==> src/rtl/mac_dot_pipe_if.sv <==
// Operand/result handshake bundle for mac_dot_pipe.
// master: the environment (drives beats, accepts results).
// slave : the mac_dot_pipe datapath.
interface mac_dot_pipe_if #(
  parameter int DATA_W = 8,
  parameter int LANES  = 4,
  parameter int ACC_W  = 32,
  parameter int CNT_W  = 16
);
  logic                      in_valid;
  logic                      in_ready;
  logic [LANES*DATA_W-1:0]   in_a;
  logic [LANES*DATA_W-1:0]   in_b;
  logic                      in_last;
  logic                      in_signed;
  logic                      out_valid;
  logic                      out_ready;
  logic [ACC_W-1:0]          out_result;
  logic [CNT_W-1:0]          out_count;
  logic                      out_ovf;

  modport master (
    output in_valid, in_a, in_b, in_last, in_signed, out_ready,
    input  in_ready, out_valid, out_result, out_count, out_ovf
  );

  modport slave (
    input  in_valid, in_a, in_b, in_last, in_signed, out_ready,
    output in_ready, out_valid, out_result, out_count, out_ovf
  );
endinterface

==> src/rtl/mac_dot_pipe.sv <==
// mac_dot_pipe: LANES-wide multiply / adder-tree / accumulate over a vector of
// beats delimited by in_last, one result per vector on a valid/ready output.
// Stage 1 registers the lane products, stage 2 reduces and accumulates.
// Optional macro MAC_DOT_SAT_EN: accumulator clamps on overflow instead of
// wrapping (out_ovf is reported either way).
module mac_dot_pipe #(
  parameter int DATA_W = 8,
  parameter int LANES  = 4,
  parameter int ACC_W  = 32,
  parameter int CNT_W  = 16
) (
  input  logic            clk,
  input  logic            reset,
  mac_dot_pipe_if.slave   bus
);
  localparam int PW = 2 * DATA_W;

  if (ACC_W < 2 * DATA_W + $clog2(LANES)) begin : g_acc_w_check
    $error("mac_dot_pipe: ACC_W is too narrow for DATA_W and LANES");
  end
  if ((LANES < 1) || ((LANES & (LANES - 1)) != 0)) begin : g_lanes_check
    $error("mac_dot_pipe: LANES must be a power of two");
  end

  // Full-precision lane product in the selected number format.
  function automatic logic [PW-1:0] mul_lane(input logic [DATA_W-1:0] a,
                                             input logic [DATA_W-1:0] b,
                                             input logic s);
    logic signed [PW-1:0] ps;
    logic        [PW-1:0] pu;
    ps = PW'($signed(a)) * PW'($signed(b));
    pu = PW'(a) * PW'(b);
    return s ? ps : pu;
  endfunction

  // Widen a product to accumulator width (sign- or zero-extension).
  function automatic logic signed [ACC_W-1:0] ext_prod(input logic [PW-1:0] p,
                                                       input logic s);
    logic signed [ACC_W-1:0] r;
    if (s) r = ACC_W'($signed(p));
    else   r = ACC_W'(p);
    return r;
  endfunction

  // Accumulate with overflow flag in bit ACC_W; clamps when saturation is built in.
  function automatic logic [ACC_W:0] acc_add(input logic signed [ACC_W-1:0] x,
                                             input logic signed [ACC_W-1:0] y,
                                             input logic s);
    logic [ACC_W:0]   wide;
    logic [ACC_W-1:0] r;
    logic             o;
    wide = {1'b0, x} + {1'b0, y};
    r    = wide[ACC_W-1:0];
    if (s) o = (x[ACC_W-1] == y[ACC_W-1]) && (r[ACC_W-1] != x[ACC_W-1]);
    else   o = wide[ACC_W];
`ifdef MAC_DOT_SAT_EN
    if (o) begin
      if (!s)             r = '1;
      else if (x[ACC_W-1]) r = {1'b1, {(ACC_W-1){1'b0}}};
      else                r = {1'b0, {(ACC_W-1){1'b1}}};
    end
`endif
    return {o, r};
  endfunction

  logic                    rdy;
  logic                    pend;
  logic                    pend_n;
  logic                    first;
  logic                    mode;
  logic                    accept;
  logic                    hs;
  logic                    sgn_in;

  logic [PW-1:0]           prod_p1 [LANES];
  logic                    vld_p1;
  logic                    last_p1;
  logic                    first_p1;
  logic                    sgn_p1;

  logic signed [ACC_W-1:0] tree_sum;
  logic [ACC_W:0]          add_res;
  logic signed [ACC_W-1:0] acc;
  logic [CNT_W-1:0]        cnt;
  logic                    ovf;
  logic                    out_vld;

  assign accept = bus.in_valid && rdy;
  assign hs     = out_vld && bus.out_ready;
  assign sgn_in = first ? bus.in_signed : mode;
  // A vector is pending from its last beat until its result handshakes.
  assign pend_n = (pend && !hs) || (accept && bus.in_last);

  // Input-side control: vector framing, latched mode, backpressure.
  always_ff @(posedge clk or posedge reset) begin
    if (reset) begin
      rdy   <= 1'b0;
      pend  <= 1'b0;
      first <= 1'b1;
      mode  <= 1'b0;
    end else begin
      pend <= pend_n;
      rdy  <= !pend_n;
      if (accept) begin
        first <= bus.in_last;
        if (first) mode <= bus.in_signed;
      end
    end
  end

  // ---- Stage 1: lane products ----
  // Register the per-lane products together with the beat's framing bits.
  always_ff @(posedge clk or posedge reset) begin
    if (reset) begin
      vld_p1   <= 1'b0;
      last_p1  <= 1'b0;
      first_p1 <= 1'b0;
      sgn_p1   <= 1'b0;
      for (int i = 0; i < LANES; i++) prod_p1[i] <= '0;
    end else begin
      vld_p1 <= accept;
      if (accept) begin
        last_p1  <= bus.in_last;
        first_p1 <= first;
        sgn_p1   <= sgn_in;
        for (int i = 0; i < LANES; i++)
          prod_p1[i] <= mul_lane(bus.in_a[i*DATA_W +: DATA_W],
                                 bus.in_b[i*DATA_W +: DATA_W], sgn_in);
      end
    end
  end

  // ---- Stage 2: reduce and accumulate ----
  // Sum of the widened lane products for the beat in stage 2.
  always_comb begin
    tree_sum = '0;
    for (int i = 0; i < LANES; i++)
      tree_sum = tree_sum + ext_prod(prod_p1[i], sgn_p1);
  end

  assign add_res = acc_add(acc, tree_sum, sgn_p1);

  // Accumulator, beat count, sticky overflow and result-valid.
  always_ff @(posedge clk or posedge reset) begin
    if (reset) begin
      acc     <= '0;
      cnt     <= '0;
      ovf     <= 1'b0;
      out_vld <= 1'b0;
    end else begin
      if (vld_p1) begin
        if (first_p1) begin
          acc <= tree_sum;
          cnt <= CNT_W'(1);
          ovf <= 1'b0;
        end else begin
          acc <= add_res[ACC_W-1:0];
          ovf <= ovf || add_res[ACC_W];
          cnt <= (cnt == '1) ? cnt : cnt + 1'b1;
        end
      end
      if (vld_p1 && last_p1) out_vld <= 1'b1;
      else if (hs)           out_vld <= 1'b0;
    end
  end

  assign bus.in_ready   = rdy;
  assign bus.out_valid  = out_vld;
  assign bus.out_result = acc;
  assign bus.out_count  = cnt;
  assign bus.out_ovf    = ovf;
endmodule

==> src/flat_wrapper.sv <==
// flat-port wrapper written by rule: the top's interface ports become plain ports
module mac_dot_pipe_flat 
#(
  parameter int DATA_W = 8,
  parameter int LANES  = 4,
  parameter int ACC_W  = 32,
  parameter int CNT_W  = 16
)
  (clk, reset, bus_in_valid, bus_in_a, bus_in_b, bus_in_last, bus_in_signed, bus_out_ready, bus_in_ready, bus_out_valid, bus_out_result, bus_out_count, bus_out_ovf);
  mac_dot_pipe_if #(.DATA_W(DATA_W), .LANES(LANES), .ACC_W(ACC_W), .CNT_W(CNT_W)) bus_i ();
  input  logic clk;
  input  logic reset;
  input wire logic [$bits(bus_i.in_valid)-1:0] bus_in_valid;
  input wire logic [$bits(bus_i.in_a)-1:0] bus_in_a;
  input wire logic [$bits(bus_i.in_b)-1:0] bus_in_b;
  input wire logic [$bits(bus_i.in_last)-1:0] bus_in_last;
  input wire logic [$bits(bus_i.in_signed)-1:0] bus_in_signed;
  input wire logic [$bits(bus_i.out_ready)-1:0] bus_out_ready;
  output wire logic [$bits(bus_i.in_ready)-1:0] bus_in_ready;
  output wire logic [$bits(bus_i.out_valid)-1:0] bus_out_valid;
  output wire logic [$bits(bus_i.out_result)-1:0] bus_out_result;
  output wire logic [$bits(bus_i.out_count)-1:0] bus_out_count;
  output wire logic [$bits(bus_i.out_ovf)-1:0] bus_out_ovf;
  assign bus_i.in_valid = bus_in_valid;
  assign bus_i.in_a = bus_in_a;
  assign bus_i.in_b = bus_in_b;
  assign bus_i.in_last = bus_in_last;
  assign bus_i.in_signed = bus_in_signed;
  assign bus_i.out_ready = bus_out_ready;
  assign bus_in_ready = bus_i.in_ready;
  assign bus_out_valid = bus_i.out_valid;
  assign bus_out_result = bus_i.out_result;
  assign bus_out_count = bus_i.out_count;
  assign bus_out_ovf = bus_i.out_ovf;
  mac_dot_pipe #(.DATA_W(DATA_W), .LANES(LANES), .ACC_W(ACC_W), .CNT_W(CNT_W)) u_core (.clk(clk), .reset(reset), .bus(bus_i));
endmodule
==> config.mk <==
export PLATFORM = ihp-sg13g2
export DESIGN_NAME = mac_dot_pipe_flat
export DESIGN_NICKNAME = d
export VERILOG_FILES = /design/src/rtl/mac_dot_pipe_if.sv /design/src/rtl/mac_dot_pipe.sv /design/src/flat_wrapper.sv
export SDC_FILE = /design/constraint.sdc
export NUM_CORES = 1
export LEC_CHECK = 0
export ABC_AREA = 1
export BUFFER_PORTS_ARGS = -buffer_cell sg13g2_buf_2
export CORE_MARGIN = 20
export CORE_UTILIZATION = 49
export CTS_BUF_LIST = sg13g2_buf_8
export CTS_CLUSTER_SIZE = 5
export DETAILED_ROUTE_END_ITERATION = 7
export HOLD_SLACK_MARGIN = 0.1
export PLACE_DENSITY_LB_ADDON = 0.25
export SLEW_MARGIN = 30
export SYNTH_ARGS = -nofsm -noshare
export SYNTH_HDL_FRONTEND = slang
export SYNTH_SLANG_ARGS = --single-unit
==> constraint.sdc <==
create_clock -name clk -period 8 [get_ports clk]
set_input_delay 1.6 -clock clk [delete_from_list [all_inputs] [get_ports clk]]
set_output_delay 1.6 -clock clk [all_outputs]
set_load 0.05 [all_outputs]
==> results of run 1 <==
==> cell families (layout without fill, tap and decap cells) <==
| logic type | Yosys count | in the layout | share of synthesized area |
|---|---|---|---|
| simple gates | 1619 | 1619 | 0.319 |
| compound gates | 715 | 715 | 0.171 |
| buf+inv | 580 | 716 | 0.0940 |
| flops | 121 | 121 | 0.146 |
| xor+xnor | 754 | 754 | 0.270 |
| mux | 2 | 2 | 0.000894 |
==> flip-flops by register name, summed over array words and instances, names as in the netlist <==
register	count
u_core.first_p1	1
u_core.bus.out_count	16
u_core.last_p1	1
u_core.bus.out_ovf	1
u_core.bus.out_result	32
u_core.first	1
u_core.bus.in_ready	1
u_core.mode	1
u_core.bus.out_valid	1
u_core.pend	1
u_core.vld_p1	1
u_core.prod_p1	64
==> cells in the mapped netlist, drive strengths merged (15+ instances only) <==
| cell | count |
|---|---|
| inv | 424 |
| buf | 156 |
| or2 | 27 |
| nand4 | 15 |
| nor2 | 381 |
| xor2 | 283 |
| nor2b | 125 |
| dfrbpq | 121 |
| and2 | 64 |
| nand2 | 765 |
| a21o | 75 |
| a22oi | 83 |
| nand3 | 92 |
| xnor2 | 471 |
| o21ai | 207 |
| nor3 | 24 |
| nand2b | 107 |
| a21oi | 348 |
==> per-stage QoR <==
step	area [um^2]	util	worst slack (ns)
4_1_cts	42300	0.518	3.51
5_1_grt	42300	0.518	3.12
6_report	42300	0.518	3.47
3_3_place_gp	41100	0.504	3.30
2_1_floorplan	40600	-	3.59
3_5_place_dp	41100	0.504	3.21
==> how the worst max path moves through the flow <==
stage                 start                  to  slack (ns)  depth (start not counted)
4_1_cts         bus_in_a[9]  u_core.prod_p1[47]        3.51                         27
2_1_floorplan  bus_in_b[11]  u_core.prod_p1[47]        3.59                         30
6_report        bus_in_a[9]  u_core.prod_p1[47]        3.47                         27
5_1_grt         bus_in_a[9]  u_core.prod_p1[47]        3.12                         27
3_3_place_gp    bus_in_a[9]  u_core.prod_p1[47]        3.30                         27
3_5_place_dp    bus_in_a[9]  u_core.prod_p1[47]        3.21                         27
==> layer usage <==
layer   vias to the layer above  wire, um
Metal4                        7      1620
Metal1                    12200         -
Metal2                     9561     40600
Metal3                      289     34600
Metal5                        -        36
==> cell type report <==
cell class | count | share of cell area
clock buffers | 49 | 0.0274
clock inverters | 7 | 0.000902
inverters | 424 | 0.0553
multi-input cells | 3090 | 0.730
flip-flops and latches | 121 | 0.140
repair buffers | 236 | 0.0457
==> results.py, run 1 <==
metrics = {
    "layout": {
        "ff_latch_area_mm2": 0.00593,
        "design.final.nets": 3992,
        "most-common-layout-cells": "nand2_1, xnor2_1, inv_1",
        "area_growth_syn_to_layout_pct": 4.05,
        "fin_cells": 3927,
        "final_layout_size_suffix_gt1_frac": 0.0632,
        "num-fill-cells": 5180,
        "multiInputGateArea_mm2": 0.0309,
        "antenna_cells_inserted": 0,
        "final_common_cell": "nand2_1",
    },
    "sta": {
        "max_clock_freq_ghz": 0.221,
        "hold_viol": 0,
        "hold-worst-slack_ns": 0.283,
        "pins_over_their_fanout_limit": 1,
        "max_slew.worst_pin.slew_ns": 0.361,
        "maxSlewViolCount": 0,
        "layout_worst_path_cycle_share": 0.566,
        "slew_headroom": 0.856,
        "grt_setup_unrepaired": "no",
        "clock-skew-final_ns": 0.00622,
        "setup_violations": 0,
        "setup_total_negative_slack_ns": 0,
        "min_period_ns": 4.53,
    },
    "logic_synthesis": {
        "syn-instance-count": 3791,
        "syn_avg_cell_area_um2": 10.7,
        "mappedNetlistNets": 3861,
        "ys_top_cells_by_area": "xnor2_1, dfrbpq_1, nand2_1",
        "ys_dominant_reg_cell": "dfrbpq_1",
        "synth_top_cell_by_area": "xnor2_1",
        "yosys.area.top_type_share": 0.168,
        "post_synthesis_sequential_area_ratio": 0.146,
        "ys_warn_count": 1,
        "synth_seq_cells": 121,
        "synth.distinct_cells": 36,
        "netlist_area_mm2": 0.0406,
    },
    "grt": {
        "grt_max_degree": 17,
        "grt_pass1_wl_um": 125000,
        "antenna_found_initial": 0,
        "grt_most_used_layer": "Metal2",
        "groute.layer.metal2.usage": 0.222,
        "groute.layer.metal3.usage": 0.155,
        "gr-usage-all-layers": 0.0926,
        "globalRoutemetal4Util": 0,
        "globalRoute.totalOverflow": 0,
        "grt_pass1_vias": 21700,
    },
    "clock_network": {
        "cts-resized-gates": 0,
        "cts_buffers": 49,
        "holdBufCountCts": 0,
        "clockBufferDepth": 3,
        "clk_latency_ns": 0.30,
        "postCtsSetupBuffers": 0,
        "tritoncts_num_sinks": 121,
        "root_buffer": "buf_8",
        "clkSlewWorstSetupHoldPaths_ns": 0.02,
        "cts.htree.levels": 5,
        "clock_tree_from_tritoncts": "done",
    },
    "route": {
        "initialDrtViolationCount": 878,
        "drt-total-wl_um": 76900,
        "via_count": 22100,
        "drt_drc_violations_left": 0,
        "detail_route.vias_per_cell": 5.63,
        "drt-wirelength-per-cell_um": 19.6,
        "initial_drt_pass_iterations": 6,
        "final_antenna_net_count": 0,
    },
    "hold_path": {
        "worstHoldPathCells": 1,
        "worstHoldStart": "u_core.pend",
        "worstHoldPathType": "register to register",
        "holdPathEnd": "u_core.bus.in_ready",
    },
    "worst_setup_path": {
        "crit_required_ns": 8.17,
        "crit-reg2reg-launch": "u_core.prod_p1[2]",
        "data_arrival_critical_path_ns": 4.71,
        "timing.setup.critical_path_class": "input port to register",
        "critical_path.max_fanout": 8,
        "cp_delay_by_family_top": "XOR/XNOR gates",
        "worstSetupStartpointType": "input port",
        "worst-path-buf-inv": 2,
        "cpMostUsedCell": "nand2_1",
        "category_of_the_worst_setup_path_capture_point": "register",
        "r2r_setup_slack_ns": 4.09,
        "critical_path.reg2reg.endpoint": "u_core.bus.out_ovf",
        "worst-r2r-cell-count": 38,
        "cp_slowest_cell": "nand2_1",
        "critPathMaxStageDelay_ns": 0.21,
    },
    "floorplanning": {
        "effective_utilization_at_floorplan": 0.498,
        "dieWidth_um": 328,
        "taps": 0,
        "die-area_mm2": 0.108,
        "ioPinCount": 121,
        "placeableCoreArea_mm2": 0.0815,
        "number_of_cell_rows": 75,
        "die_h_um": 328,
    },
    "place": {
        "routabilityCongestion": 0.492,
        "post-place-cells": 3871,
        "placement.io_buffers": 120,
        "detailedPlacementHpwl_um": 66500,
    },
    "status": {
        "status": "finished, violations left",
        "failed_checks": "fanout limit",
    },
    "job": {
        "drv_cap": 0,
    },
}
Power of run 1 is left out: the tool's default activity adds up to more than one toggle a clock period on the data nets, which glitch-free logic cannot reach.
==> inputs of run 2 (changes only) <==
clock period = 3.8 ns   (was 8 ns; I/O delays follow)
==> run 2 against run 1 <==
Final cell count is 2.6% higher; register-to-register slack worse by 4.0 ns; design area is 2.0% higher; flip-flop and latch count stayed put; clock skew is 0.0027 ns higher; critical path depth is 13 higher; critical path type is now register to register; die area stayed put; wire length is 1.7% higher; global-route usage is 0.072 points higher; via count is 2.7% higher; worst hold slack worse by 0.0056 ns; the flow still finishes with violations (fanout limit); non-clock buffer count is 102 higher.
==> results.py, run 2 (synthesis gave the netlist of run 1 again) <==
metrics = {
    "clock_network": {
        "tritoncts_num_sinks": 121,
        "cts.htree.levels": 5,
        "clk_latency_ns": 0.30,
        "clock_tree_from_tritoncts": "done",
        "clockBufferDepth": 3,
        "cts_buffers": 49,
        "clkSlewWorstSetupHoldPaths_ns": 0.02,
        "root_buffer": "buf_8",
    },
    "worst_setup_path": {
        "timing.setup.critical_path_class": "register to register",
        "worst-path-buf-inv": 1,
        "worst-r2r-cell-count": 40,
        "critPathMaxStageDelay_ns": 0.24,
        "category_of_the_worst_setup_path_capture_point": "register",
        "data_arrival_critical_path_ns": 3.90,
        "crit-reg2reg-launch": "u_core.prod_p1[3]",
        "crit_required_ns": 3.98,
        "worstSetupStartpointType": "register",
        "cp_slowest_cell": "xor2_1",
        "r2r_setup_slack_ns": 0.08,
        "cpMostUsedCell": "nand2_2",
        "critical_path.max_fanout": 4,
        "critical_path.reg2reg.endpoint": "u_core.bus.out_ovf",
        "cp_delay_by_family_top": "simple AND/OR/NAND/NOR gates",
    },
    "layout": {
        "antenna_cells_inserted": 0,
        "final_instance_area_mm2": 0.0431,
        "most-common-layout-cells": "nand2_1, xnor2_1, inv_1",
        "max_ffs_per_register": 64,
        "area_growth_syn_to_layout_pct": 6.18,
        "final_common_cell": "nand2_1",
        "ff_latch_area_mm2": 0.00594,
        "reg_with_most_ffs": "u_core.prod_p1",
        "final_layout_size_suffix_gt1_frac": 0.0705,
        "multiInputGateArea_mm2": 0.0310,
        "fin_cells": 4029,
        "num-fill-cells": 5122,
        "design.final.nets": 4094,
    },
    "grt": {
        "grt_pass1_vias": 22300,
        "antenna_found_initial": 0,
        "globalRoute.totalOverflow": 0,
        "gr-usage-all-layers": 0.0933,
        "grt_pass1_wl_um": 126000,
        "grt_max_degree": 17,
    },
    "floorplanning": {
        "placeableCoreArea_mm2": 0.0815,
        "ioPinCount": 121,
        "number_of_cell_rows": 75,
        "die_h_um": 328,
        "die-area_mm2": 0.108,
        "taps": 0,
        "dieWidth_um": 328,
        "effective_utilization_at_floorplan": 0.498,
    },
    "hold_path": {
        "worstHoldStart": "u_core.pend",
        "worstHoldPathCells": 1,
        "worstHoldPathType": "register to register",
        "holdPathEnd": "u_core.bus.in_ready",
    },
    "route": {
        "metal2Wirelength_um": 40800,
        "final_antenna_net_count": 0,
        "initial_drt_pass_iterations": 4,
        "detail_route.vias_per_cell": 5.63,
        "metal3_wirelength_um": 35100,
        "drt-wirelength-per-cell_um": 19.4,
        "initialDrtViolationCount": 921,
        "drt-total-wl_um": 78200,
        "via_count": 22700,
        "drt_drc_violations_left": 0,
        "wl_metal4_um": 2290,
    },
    "sta": {
        "setup_total_negative_slack_ns": 0,
        "setup_violations": 0,
        "hold-worst-slack_ns": 0.277,
        "max_slew.worst_pin.slew_ns": 0.405,
        "hold_viol": 0,
        "grt_setup_unrepaired": "yes",
        "clock-skew-final_ns": 0.00892,
        "maxSlewViolCount": 0,
        "min_period_ns": 3.72,
        "max_clock_freq_ghz": 0.269,
        "layout_worst_path_cycle_share": 0.980,
        "pins_over_their_fanout_limit": 1,
        "slew_headroom": 0.838,
    },
    "place": {
        "routabilityCongestion": 0.490,
        "place_area_mm2": 0.0414,
        "placement.io_buffers": 120,
        "post-place-cells": 3923,
        "detailedPlacementHpwl_um": 67300,
    },
    "status": {
        "failed_checks": "fanout limit",
        "status": "finished, violations left",
    },
    "job": {
        "drv_cap": 0,
    },
}
==> run 2: worst max path at each step <==
stage,start,to,cells after the start
after floorplan,bus_in_b[11],u_core.prod_p1[47],30
after detailed placement,bus_in_a[1],u_core.prod_p1[63],29
after global routing,u_core.prod_p1[3],u_core.bus.out_ovf,40
final,u_core.prod_p1[3],u_core.bus.out_ovf,40
after CTS,u_core.prod_p1[2],u_core.bus.out_ovf,41
after global placement,bus_in_a[1],u_core.prod_p1[63],29
==> run 2: per-layer routing <==
layer / part of all wire / vias up / global-route usage
Metal5: 0.00026 / - / 0
Metal4: 0.029 / 2 / 0.000358
Metal3: 0.45 / 378 / 0.158
Metal2: 0.52 / 9861 / 0.221
Metal1: - / 12400 / -
==> run 2: what timing repair did <==
action                     4_1_cts  5_1_grt
resized for setup                1       32
pin swaps                        0       44
setup buffers                    0       50
hold buffers                     0        0
setup endpoints to repair        1       12
==> run 2: stage by stage <==
step	utilization	setup slack (ns)
final	0.529	0.0757
after CTS	0.523	0.0503
after global routing	0.529	-0.232
after global placement	0.508	0.0408
after floorplan	-	0.225
after detailed placement	0.508	-0.0112
==> run 2: cell type report <==
cell class	instances	area share
clock buffers	49	0.0268
flip-flops and latches	121	0.138
clock inverters	7	0.000884
repair buffers	338	0.0624
inverters	424	0.0544
multi-input cells	3090	0.718
Power of run 2 is left out for the same reason.
==> inputs of run 3 (changes only) <==
CORE_UTILIZATION = 57   (was 49)
SETUP_SLACK_MARGIN = 0.5   (was not set)
==> run 3 against run 2 <==
The flow finishes with violations (fanout limit, setup timing); count of clock-buffer cells in the layout unchanged; critical path depth rose by 7; wire length grew 30%; global-route usage rose by 3.0 points; sequential share of layout area decreased by 1.7 points; worst hold slack gained 0.017 ns; critical endpoint is now u_core.bus.out_result[8]; largest cell class unchanged.
==> results.py, run 3 (synthesis gave the netlist of run 1 again) <==
metrics = {
    "worst_setup_path": {
        "worst-r2r-cell-count": 47,
        "data_arrival_critical_path_ns": 4.75,
        "critical_path.max_fanout": 4,
        "worstSetupStartpointType": "register",
        "critical_path.reg2reg.endpoint": "u_core.bus.out_result[8]",
        "critPathMaxStageDelay_ns": 0.23,
        "crit-reg2reg-launch": "u_core.prod_p1[17]",
        "r2r_setup_slack_ns": -0.82,
        "timing.setup.critical_path_class": "register to register",
        "category_of_the_worst_setup_path_capture_point": "register",
        "crit_required_ns": 3.93,
        "cp_slowest_cell": "o21ai_1",
        "cpMostUsedCell": "buf_1",
        "critical_path.startpoint": "u_core.prod_p1[17]",
    },
    "job": {
        "drv_cap": 0,
    },
    "sta": {
        "setup_violations": 22,
        "max_clock_freq_ghz": 0.217,
        "maxSlewViolCount": 0,
        "min_period_ns": 4.62,
        "pins_over_their_fanout_limit": 1,
        "layout_worst_path_cycle_share": 1.21,
        "grt_setup_unrepaired": "yes",
        "clock-skew-final_ns": 0.0209,
        "hold-worst-slack_ns": 0.295,
        "slew_headroom": 0.843,
        "finalWorstSetupSlack_ns": -0.816,
        "hold_viol": 0,
        "max_slew.worst_pin.slew_ns": 0.393,
    },
    "hold_path": {
        "worstHoldStart": "u_core.last_p1",
        "worstHoldPathType": "register to register",
        "worstHoldPathCells": 2,
        "holdPathEnd": "u_core.bus.out_valid",
    },
    "place": {
        "placement.io_buffers": 120,
        "detailedPlacementHpwl_um": 65600,
        "routabilityCongestion": 0.496,
    },
    "layout": {
        "final_layout_size_suffix_gt1_frac": 0.138,
        "num-fill-cells": 3468,
        "max_ffs_per_register": 64,
        "antenna_cells_inserted": 0,
        "design.final.nets": 4637,
        "reg_with_most_ffs": "u_core.prod_p1",
        "area_growth_syn_to_layout_pct": 21.1,
        "most-common-layout-cells": "buf_1, nand2_1, xnor2_1",
        "final_common_cell": "buf_1",
        "post_layout_util": 0.708,
    },
    "clock_network": {
        "cts_buffers": 49,
        "tritoncts_num_sinks": 121,
        "clkSlewWorstSetupHoldPaths_ns": 0.04,
        "clockBufferDepth": 3,
        "clk_latency_ns": 0.32,
        "clock_tree_from_tritoncts": "done",
        "root_buffer": "buf_8",
        "cts.htree.levels": 5,
    },
    "grt": {
        "antenna_found_initial": 0,
        "grt_pass1_wl_um": 144000,
        "gr-usage-all-layers": 0.123,
        "globalRoute.totalOverflow": 0,
        "grt_max_degree": 17,
        "grt_pass1_vias": 24500,
    },
    "floorplanning": {
        "placeableCoreArea_mm2": 0.0695,
        "number_of_cell_rows": 69,
        "taps": 0,
        "die_h_um": 307,
        "effective_utilization_at_floorplan": 0.584,
        "ioPinCount": 121,
        "die-area_mm2": 0.0942,
        "dieWidth_um": 307,
    },
    "route": {
        "final_antenna_net_count": 0,
        "initialDrtViolationCount": 2123,
        "drt_drc_violations_left": 0,
        "detail_route.vias_per_cell": 5.93,
        "drt-total-wl_um": 102000,
        "drt-wirelength-per-cell_um": 22.3,
        "initial_drt_pass_iterations": 5,
        "via_count": 27100,
    },
    "status": {
        "status": "finished, violations left",
        "failed_checks": "fanout limit, setup timing",
    },
}
[run 3: changes by cell type in the layout (fill, tap and decap cells not counted), sizes merged]
| cell | previous run | this run |
|---|---|---|
| buf | 387 | 930 |
[run 3: layout make-up]
class,count,area [um^2],area share
clock buffers,49,1160,0.0235
clock inverters,7,38.1,0.000775
inverters,424,2370,0.0482
multi-input cells,3090,31700,0.645
flip-flops and latches,121,5940,0.121
repair buffers,881,7940,0.162
[run 3: worst max path at each step]
stage                           endpoint  cells after the start
2_1_floorplan         u_core.prod_p1[62]                     31
3_3_place_gp          u_core.bus.out_ovf                     37
3_5_place_dp          u_core.bus.out_ovf                     37
4_1_cts        u_core.bus.out_result[21]                     40
5_1_grt         u_core.bus.out_result[8]                     47
6_report        u_core.bus.out_result[8]                     47
[run 3: metal layers]
layer / up-vias / GRT usage / routed length, um
Metal4: 110 / 0.0264 / 14500
Metal3: 1681 / 0.184 / 39000
Metal5: - / 0 / 414
Metal2: 11800 / 0.297 / 47900
Metal1: 13500 / - / -
[run 3: stage by stage]
stage	setup WS, ns	cell area [um^2]	setup TNS (ns)	std cells
6_report	-0.816	49200	-11.68	4572
5_1_grt	-1.01	49200	-15.68	4572
4_1_cts	0.279	45900	0	4381
3_5_place_dp	0.0411	41500	0	3910
3_3_place_gp	0.116	41500	0	3910
2_1_floorplan	0.369	41200	0	3791
[run 3: worst max-delay path: cells and delay by family (launching register included)]
kind | cells | cell delay (ns)
flip-flops | 1 | 0.21
AO/OA/AOI/OAI | 3 | 0.42
XOR/XNOR | 2 | 0.29
AND/OR/NAND/NOR | 14 | 1.48
buffers and inverters | 28 | 2.02
[run 3: timing repair]
| action | in CTS | in global routing |
|---|---|---|
| pin swaps | 89 | 236 |
| gates resized for setup | 50 | 380 |
| setup buffers | 415 | 191 |
| setup endpoints to repair | 20 | 46 |
| gates cloned | 0 | 0 |
| hold buffers | 0 | 0 |
Power of run 3 is left out for the same reason.
